## config.mk

```make
export PLATFORM = ihp-sg13g2
export DESIGN_NAME = playfield_engine
export DESIGN_NICKNAME = d
export VERILOG_FILES = /design/src/rtl/playfield_engine.sv
export SDC_FILE = /design/constraint.sdc
export NUM_CORES = 2
export LEC_CHECK = 0
export BUFFER_PORTS_ARGS = -buffer_cell sg13g2_buf_2
export CAP_MARGIN = 5
export CORE_UTILIZATION = 50
export CTS_CLUSTER_DIAMETER = 150
export DETAILED_ROUTE_END_ITERATION = 7
export HOLD_SLACK_MARGIN = 0.06
export PLACE_DENSITY_LB_ADDON = 0.3
export RECOVER_POWER = 100
export SYNTH_ARGS = -nofsm -noshare
export SYNTH_HDL_FRONTEND = slang
export SYNTH_SLANG_ARGS = --single-unit
export TNS_END_PERCENT = 5
```

## constraint.sdc

```tcl
create_clock -name clk -period 4.4 [get_ports clk]
set_input_delay 0.22 -clock clk [delete_from_list [all_inputs] [get_ports clk]]
set_output_delay 0.22 -clock clk [all_outputs]
set_load 0.05 [all_outputs]
```

## src/rtl/playfield_engine.sv

```systemverilog
`default_nettype none
// ============================================================================
// Module   : playfield_engine
// Purpose  : Playfield store and move arbiter. Holds a ROWS x COLS board of
//            colour codes (0 = empty), checks proposed piece moves one cell
//            per cycle, and answers each accepted request with exactly one of
//            commit / declined / steal. A colliding gravity step locks the
//            current piece into the board, removes full rows and reports how
//            many were removed.
// Ports    : clk, reset (sync, active-low)
//            req/intent/prop_x/prop_y/cur_x/cur_y/piece_color : move request
//            rd_x/rd_y -> rd_color : renderer read port with live overlay
//            ready/busy/commit/declined/steal/lines_cleared/top_out : status
// Revision : 1.0 - initial release
// ============================================================================
module playfield_engine #(
  parameter int COLS    = 10,
  parameter int ROWS    = 20,
  parameter int CELLS   = 4,
  parameter int CW      = 5,
  parameter int COLOR_W = 3,
  parameter int LCW     = $clog2(ROWS + 1)
) (
  input  logic                  clk,
  input  logic                  reset,
  input  logic                  req,
  input  logic                  intent,
  input  logic [CELLS*CW-1:0]   prop_x,
  input  logic [CELLS*CW-1:0]   prop_y,
  input  logic [CELLS*CW-1:0]   cur_x,
  input  logic [CELLS*CW-1:0]   cur_y,
  input  logic [COLOR_W-1:0]    piece_color,
  input  logic [CW-1:0]         rd_x,
  input  logic [CW-1:0]         rd_y,
  output logic [COLOR_W-1:0]    rd_color,
  output logic                  ready,
  output logic                  busy,
  output logic                  commit,
  output logic                  declined,
  output logic                  steal,
  output logic [LCW-1:0]        lines_cleared,
  output logic                  top_out
);

  // Index widths. Row/column indices are taken from the low bits of a
  // CW-bit coordinate, so CW must be at least as wide as c_RIW and c_XIW.
  localparam int c_RIW = (ROWS  > 1) ? $clog2(ROWS)  : 1;
  localparam int c_XIW = (COLS  > 1) ? $clog2(COLS)  : 1;
  localparam int c_IIW = (CELLS > 1) ? $clog2(CELLS) : 1;

  localparam logic [CW-1:0]    c_COLS      = CW'(COLS);
  localparam logic [CW-1:0]    c_ROWS      = CW'(ROWS);
  localparam logic [c_RIW-1:0] c_LAST_ROW  = c_RIW'(ROWS - 1);
  localparam logic [c_IIW-1:0] c_LAST_CELL = c_IIW'(CELLS - 1);

  typedef enum logic [2:0] {
    S_CLEAR = 3'd0,
    S_IDLE  = 3'd1,
    S_CHECK = 3'd2,
    S_RESP  = 3'd3,
    S_LOCK  = 3'd4,
    S_SCAN  = 3'd5,
    S_DONE  = 3'd6
  } state_t;

  state_t r_state;
  state_t w_next;

  logic [COLOR_W-1:0] r_board [ROWS][COLS];

  // r_row is shared: clear index in S_CLEAR, scan index in S_SCAN.
  logic [c_RIW-1:0]     r_row;
  logic [c_IIW-1:0]     r_cell;
  logic                 r_hit;
  logic                 r_intent;
  logic [CELLS*CW-1:0]  r_prop_x;
  logic [CELLS*CW-1:0]  r_prop_y;
  logic [CELLS*CW-1:0]  r_cur_x;
  logic [CELLS*CW-1:0]  r_cur_y;
  logic [COLOR_W-1:0]   r_color;
  logic [LCW-1:0]       r_count;

  logic [CW-1:0] w_px, w_py, w_lx, w_ly;
  logic          w_p_oob, w_l_oob, w_cell_hit;
  logic          w_row_full, w_row0_any, w_live_hit;

  // --------------------------------------------------------------------------
  // Cell selection for CHECK (latched proposal) and LOCK (latched current)
  // --------------------------------------------------------------------------
  always_comb begin
    w_px       = r_prop_x[int'(r_cell)*CW +: CW];
    w_py       = r_prop_y[int'(r_cell)*CW +: CW];
    w_lx       = r_cur_x[int'(r_cell)*CW +: CW];
    w_ly       = r_cur_y[int'(r_cell)*CW +: CW];
    w_p_oob    = (w_px >= c_COLS) || (w_py >= c_ROWS);
    w_l_oob    = (w_lx >= c_COLS) || (w_ly >= c_ROWS);
    w_cell_hit = w_p_oob;
    if (!w_p_oob && (r_board[w_py[c_RIW-1:0]][w_px[c_XIW-1:0]] != '0))
      w_cell_hit = 1'b1;
  end

  // Row status for the scan index and for row 0 (top_out).
  always_comb begin
    w_row_full = 1'b1;
    w_row0_any = 1'b0;
    for (int c = 0; c < COLS; c++) begin
      if (r_board[r_row][c] == '0) w_row_full = 1'b0;
      if (r_board[0][c] != '0)     w_row0_any = 1'b1;
    end
  end

  // Live (not latched) piece overlay for the read port.
  always_comb begin
    w_live_hit = 1'b0;
    for (int i = 0; i < CELLS; i++)
      if ((cur_x[i*CW +: CW] == rd_x) && (cur_y[i*CW +: CW] == rd_y))
        w_live_hit = 1'b1;
  end

  // --------------------------------------------------------------------------
  // FSM
  // --------------------------------------------------------------------------
  always_ff @(posedge clk) begin
    if (!reset) r_state <= S_CLEAR;
    else        r_state <= w_next;
  end

  always_comb begin
    w_next   = r_state;
    ready    = 1'b0;
    busy     = 1'b1;
    commit   = 1'b0;
    declined = 1'b0;
    steal    = 1'b0;
    case (r_state)
      S_CLEAR: if (r_row == c_LAST_ROW) w_next = S_IDLE;
      S_IDLE: begin
        ready = 1'b1;
        busy  = 1'b0;
        if (req) w_next = S_CHECK;
      end
      S_CHECK: if (r_cell == c_LAST_CELL) w_next = S_RESP;
      S_RESP: begin
        if (!r_hit) begin
          commit = 1'b1;
          w_next = S_IDLE;
        end else if (r_intent) begin
          declined = 1'b1;
          w_next   = S_IDLE;
        end else begin
          w_next = S_LOCK;
        end
      end
      S_LOCK: if (r_cell == c_LAST_CELL) w_next = S_SCAN;
      // Row 0 is the last row looked at; leave only once it tests non-full.
      S_SCAN: if (!w_row_full && (r_row == '0)) w_next = S_DONE;
      S_DONE: begin
        steal  = 1'b1;
        w_next = S_IDLE;
      end
      default: w_next = S_CLEAR;
    endcase
  end

  // --------------------------------------------------------------------------
  // Datapath and board
  // --------------------------------------------------------------------------
  always_ff @(posedge clk) begin
    if (!reset) begin
      r_row         <= '0;
      r_cell        <= '0;
      r_hit         <= 1'b0;
      r_intent      <= 1'b0;
      r_prop_x      <= '0;
      r_prop_y      <= '0;
      r_cur_x       <= '0;
      r_cur_y       <= '0;
      r_color       <= '0;
      r_count       <= '0;
      lines_cleared <= '0;
      top_out       <= 1'b0;
    end else begin
      case (r_state)
        S_CLEAR: begin
          for (int c = 0; c < COLS; c++) r_board[r_row][c] <= '0;
          r_row <= (r_row == c_LAST_ROW) ? '0 : r_row + 1'b1;
        end
        S_IDLE: begin
          if (req) begin
            r_prop_x <= prop_x;
            r_prop_y <= prop_y;
            r_cur_x  <= cur_x;
            r_cur_y  <= cur_y;
            r_color  <= piece_color;
            r_intent <= intent;
            r_hit    <= 1'b0;
            r_cell   <= '0;
          end
        end
        S_CHECK: begin
          r_hit  <= r_hit | w_cell_hit;
          r_cell <= (r_cell == c_LAST_CELL) ? '0 : r_cell + 1'b1;
        end
        S_LOCK: begin
          if (!w_l_oob) r_board[w_ly[c_RIW-1:0]][w_lx[c_XIW-1:0]] <= r_color;
          r_cell <= (r_cell == c_LAST_CELL) ? '0 : r_cell + 1'b1;
          if (r_cell == c_LAST_CELL) begin
            r_row   <= c_LAST_ROW;
            r_count <= '0;
          end
        end
        S_SCAN: begin
          if (w_row_full) begin
            // Drop everything above the full row by one; the index stays
            // put so the row that just moved into place is re-tested.
            for (int r = ROWS - 1; r > 0; r--)
              if (r <= int'(r_row))
                for (int c = 0; c < COLS; c++) r_board[r][c] <= r_board[r-1][c];
            for (int c = 0; c < COLS; c++) r_board[0][c] <= '0;
            r_count <= r_count + 1'b1;
          end else if (r_row != '0) begin
            r_row <= r_row - 1'b1;
          end else begin
            // Board is final here, so the results line up with the steal pulse.
            lines_cleared <= r_count;
            top_out       <= w_row0_any;
          end
        end
        default: ;
      endcase
    end
  end

  // --------------------------------------------------------------------------
  // Renderer read port
  // --------------------------------------------------------------------------
  always_ff @(posedge clk) begin
    if (!reset)
      rd_color <= '0;
    else if ((rd_x >= c_COLS) || (rd_y >= c_ROWS))
      rd_color <= '0;
    else if (w_live_hit)
      rd_color <= piece_color;
    else
      rd_color <= r_board[rd_y[c_RIW-1:0]][rd_x[c_XIW-1:0]];
  end

endmodule
`default_nettype wire

```

### Word-level counts from Yosys, hierarchy flattened

Memories as Yosys holds them, arrays and structs flattened. A register that Yosys moved wholly into a read port is not among the register bits.
Index checks and enable logic that the tools add are counted.

| word-level totals | value |
|---|---|
| memory bits (writable) | 600 |
| bits in registers | 109 |
| input port bits | 97 |
| memories | 1 |
| word-level logic and storage cells | 312 |

Memory list:

| name | words | width | rd ports | clocked after Yosys merged registers in | wr ports | RTL line | source |
|---|---|---|---|---|---|---|---|
| r_board | 20 | 30 | 22 | 1 | 20 | 69 | `logic [COLOR_W-1:0] r_board [ROWS][COLS];` |

| operators by class | value |
|---|---|
| bitwise operators | 7 |
| multiply operators | 1 |
| muxes and demuxes | 177 |
| equality and inequality tests | 24 |
| order comparisons | 29 |
| reduce and logical (&&, ||, !) cells | 51 |
| $add $sub $neg | 4 |
| shift-type cells | 4 |

Operators with widths:

| kind | number |
|---|---|
| $mux W30 | 5 |
| $mux W1 | 139 |
| $shiftx A20 B32 Y5 | 3 |
| $reduce_or A30 Y1 | 2 |
| $mux W5 | 10 |
| $eq A5 B5 Y1 | 8 |
| $le A4 B5 Y1 const A | 8 |
| $mux W3 | 13 |
| $reduce_bool A3 Y1 | 12 |
| $logic_not A3 Y1 | 11 |
| $ge A5 B5 Y1 const B | 6 |
| $bmux W3 S4 | 2 |
| $pmux W3 S7 | 1 |
| $le A3 B5 Y1 const A | 4 |
| $le A5 B5 Y1 const A | 4 |
| $shiftx A20 B6 Y5 | 1 |
| $ne A2 B2 Y1 const B | 8 |
| $ge A5 B4 Y1 const B | 3 |
| $not A4 Y5 | 3 |
| $pmux W5 S3 | 1 |
| $demux W3 S4 | 1 |
| $add A5 B1 Y5 const B | 2 |
| $le A2 B5 Y1 const A | 2 |
| $pmux W5 S2 | 1 |
| other kinds (26) | 47 |

### Depth between registers and ports, before layout

| logic depth | value |
|---|---|
| depth in word-level cells | 17 |
| mapped depth | 17 |

### Worst setup path before layout

OpenSTA, ideal clock, no wires.

| path | value |
|---|---|
| path type | reg-to-reg |
| start | reg r_cell[0] |
| end | mem r_board[9][24] (netlist bit) |
| stages on the path, launching flop included | 18 |
| data arrival time | 1975 ps |
| setup time | 139 ps |
| data required time | 4261 ps |
| slack | 2286 ps |
| cells stage by stage | dfrbpq_1 > buf_8 > buf_16 > mux4_1 > nor4_2 > nand3_1 > buf_4 > mux2_1 > buf_8 > nand2b_2 > or2_1 > buf_4 > or2_1 > buf_4 > buf_8 > nor2_2 > nor2_1 > a221oi_1 |

RTL lines:

| element | RTL line | source |
|---|---|---|
| start: declaration | 73 | `logic [c_IIW-1:0] r_cell;` |
| start signal: assignment | 202 | `r_cell <= (r_cell == c_LAST_CELL) ? '0 : r_cell + 1'b1;` |
| start signal: assignment | 206 | `r_cell <= (r_cell == c_LAST_CELL) ? '0 : r_cell + 1'b1;` |
| end: declaration | 69 |  |

==> metrics.txt <==
Longest Clk Path Bufs=3; Power Density=196 nW/um^2; ratio of cells with drive above 1 in the final layout=0.0412; io pins=111; Slowest-stage cell, CP=nor3_1; CP endpoint kind=flip-flop; switching part of the total=0.213; Cell Rows=110; Hold Buf Count CTS=49; leak pwr=5300 nW; die area=206000 um^2; final WL=255000 um; Post-CTS Setup Bufs=0; CTS Buf Count=111; Clock Latency Late Sink=0.37 ns; gr usage total=0.152; clock slew at reported path FFs=0.03 ns; failing checks=max-fanout violations; largest net degree at the start of global routing=17; global placement routability congestion=0.628; Rel. slew slack=0.620; Layout area overhead=11.3%; synthesized netlist cell count=5382; crit-path most repeated cell=buf_1; Final period util=0.892; Metal4 wire length=25500 um; Metal3 wire length=115000 um; Post-Syn Area=87900 um^2; Clock Root Buffer=buf_16; hpwl dp=202000 um; Int Power=15.1 mW; 1st-iter DRT viols=4590; worst clock skew=0.0233 ns; Top FF cell, synth=dfrbpq_1; Metal2 wire length=110000 um; max cap viols=0; Layout Nets=6219; NetSw=4.08 mW; crit start category=flip-flop; highest clock rate=255 MHz; Arr. time, crit path=4.14 ns; H-tree lvl count=4; power share of the combinational group=0.122; top cell family by delay on the critical path=buffers and inverters; Ys Warns=1; crit path kind=flip-flop to flip-flop; die height=454 um; drt via density=7.38; CTS tree=built; number of clock sinks=750; vias in the first global route=42155; status=finished with violations; tapcell count=0; GRT Residual Overflow=0; Final min period=3.92 ns; first-pass GRT wire length=355000 um; Die Wd=454 um; worst hold path type=input port to flip-flop; commonest cells after routing, fill and taps aside=dfrbpq_1, tiehi, nor2_1; IO buf count=110; drt drc=0; Final TNS setup=0 ns; placed inst area=91600 um^2; R2R setup slack=0.48 ns; sequential power share=0.574; Slew Limit Fails=0; worst-path fanout max=8; initial antenna violation count=0; Seq/Total Area, Yosys=0.418; RSZ-0062 raised after global routing=false; Worst Max-Slew Pin Slew=0.953 ns; final count of hold timing violations=0; Netlist cell types=37; clock power share=0.304; Peak VDD IR=6.40 mV; Mean Syn Cell Area=16.3 um^2; WL/cell=41.7 um; Power, Total=19.2 mW; via count=45196; cell area after layout=97800 um^2; Starting Density=0.505; TritonRoute pass-1 iters=5; Synth Register Bits=750; # diodes=0; antenna viol nets, final=0; max-fanout violation count=1; setup violators final=0; Critical path buffers and inverters=6; CTS-repair resized insts=0; WP data required=4.61 ns; Cell Chain, Critical Path=inv_1, buf_1, mux4_1, or2_1, nand4_1, a221oi_1, a21oi_1, buf_1, nor3_1, buf_1, buf_1, buf_1, nor3_1, a221oi_1; Core Region=174000 um^2; CP max stage delay=0.55 ns
through the flow:
step | util | cells | setup slack (ns) | hold slack (ns)
2_1_floorplan | - | 6131 | 2.29 | 0.277
3_3_place_gp | 0.526 | 5924 | 0.743 | 0.281
3_5_place_dp | 0.526 | 5924 | 0.652 | 0.283
4_1_cts | 0.560 | 6087 | 0.652 | 0.0616
5_1_grt | 0.562 | 6123 | 0.256 | 0.0633
6_report | 0.562 | 6123 | 0.476 | 0.191
sequential cells by signal, indices dropped and copies added (netlist names), 2 cells and up, named ones only:
register       flops
r_board          636
r_color            3
r_row              5
r_cur_x           20
r_cell             2
r_count            5
r_state            3
r_prop_x          20
rd_color           3
r_cur_y           20
r_prop_y          20
lines_cleared      5
worst paths after layout:
check / cells past startpoint / endpoint / from
max: 14 / r_board[1][12] / flip-flop
min: 3 / r_cur_y[8] / cur_y[8]
max reg2reg: 14 / r_board[1][12] / flip-flop
min reg2reg: 2 / lines_cleared[3] / lines_cleared[3]
layer usage:
layer | GRT usage | part of all wire | vias to the layer above
Metal5 | 0.00674 | 0.017 | -
Metal2 | 0.337 | 0.43 | 21255
Metal3 | 0.253 | 0.45 | 2993
Metal4 | 0.0202 | 0.10 | 234
Metal1 | - | - | 20714
cell usage after synthesis (8+ instances only):
| library cell | n | share of area |
|---|---|---|
| a21o_1 | 20 | 0.0029 |
| a21oi_1 | 190 | 0.020 |
| a221oi_1 | 216 | 0.036 |
| a22oi_1 | 286 | 0.035 |
| and2_1 | 100 | 0.010 |
| buf_1 | 694 | 0.057 |
| buf_2 | 165 | 0.017 |
| buf_4 | 25 | 0.0041 |
| dfrbpq_1 | 750 | 0.42 |
| inv_1 | 182 | 0.011 |
| mux2_1 | 183 | 0.038 |
| mux4_1 | 286 | 0.12 |
| nand2_1 | 233 | 0.019 |
| nand2_2 | 14 | 0.0017 |
| nand2b_1 | 46 | 0.0047 |
| nand3_1 | 94 | 0.0097 |
| nand4_1 | 22 | 0.0027 |
| nor2_1 | 630 | 0.052 |
| nor2_2 | 60 | 0.0074 |
| nor2b_1 | 68 | 0.0070 |
| nor3_1 | 483 | 0.050 |
| nor4_1 | 49 | 0.0061 |
| o21ai_1 | 481 | 0.050 |
| or2_1 | 22 | 0.0023 |
| or3_1 | 12 | 0.0017 |
| or4_1 | 9 | 0.0015 |
| xnor2_1 | 8 | 0.0013 |
| xor2_1 | 32 | 0.0053 |
cells by family after synthesis:
group,share of synthesized area
mux,0.162
other cells,0.0000826
xor+xnor,0.00661
buf+inv,0.0919
flops,0.418
compound gates,0.143
simple gates,0.178
power by group through the flow:
| stage | registers [mW] | clock network (mW) | logic (mW) |
|---|---|---|---|
| global placement | 11.0 | 0 | 2.17 |
| floorplan | 10.6 | 0 | 1.79 |
| CTS | 11.0 | 5.81 | 2.24 |
| global route | 11.0 | 6.05 | 2.47 |
| finish | 11.0 | 5.83 | 2.34 |
| detailed placement | 11.0 | 0 | 2.21 |
worst reg2reg max path, stage by stage (launching register included):
cell and delay (ns):
dfrbpq_1 0.29, inv_1 0.31, buf_1 0.46, mux4_1 0.30, or2_1 0.13, nand4_1 0.13
a221oi_1 0.30, a21oi_1 0.30, buf_1 0.22, nor3_1 0.55, buf_1 0.24, buf_1 0.17
buf_1 0.19, nor3_1 0.08, a221oi_1 0.09
cell type report:
| type | count | area, um^2 |
|---|---|---|
| Tie cell | 750 | 5440 |
| Clock inverter | 1 | 7.26 |
| Sequential cell | 750 | 36700 |
| Multi-Input combinational cell | 3557 | 42900 |
| Timing Repair Buffer | 769 | 6610 |
| Inverter | 183 | 998 |
| Fill cell | 9345 | 76200 |
| Clock buffer | 113 | 5130 |
(Power assumes the default switching activity.)
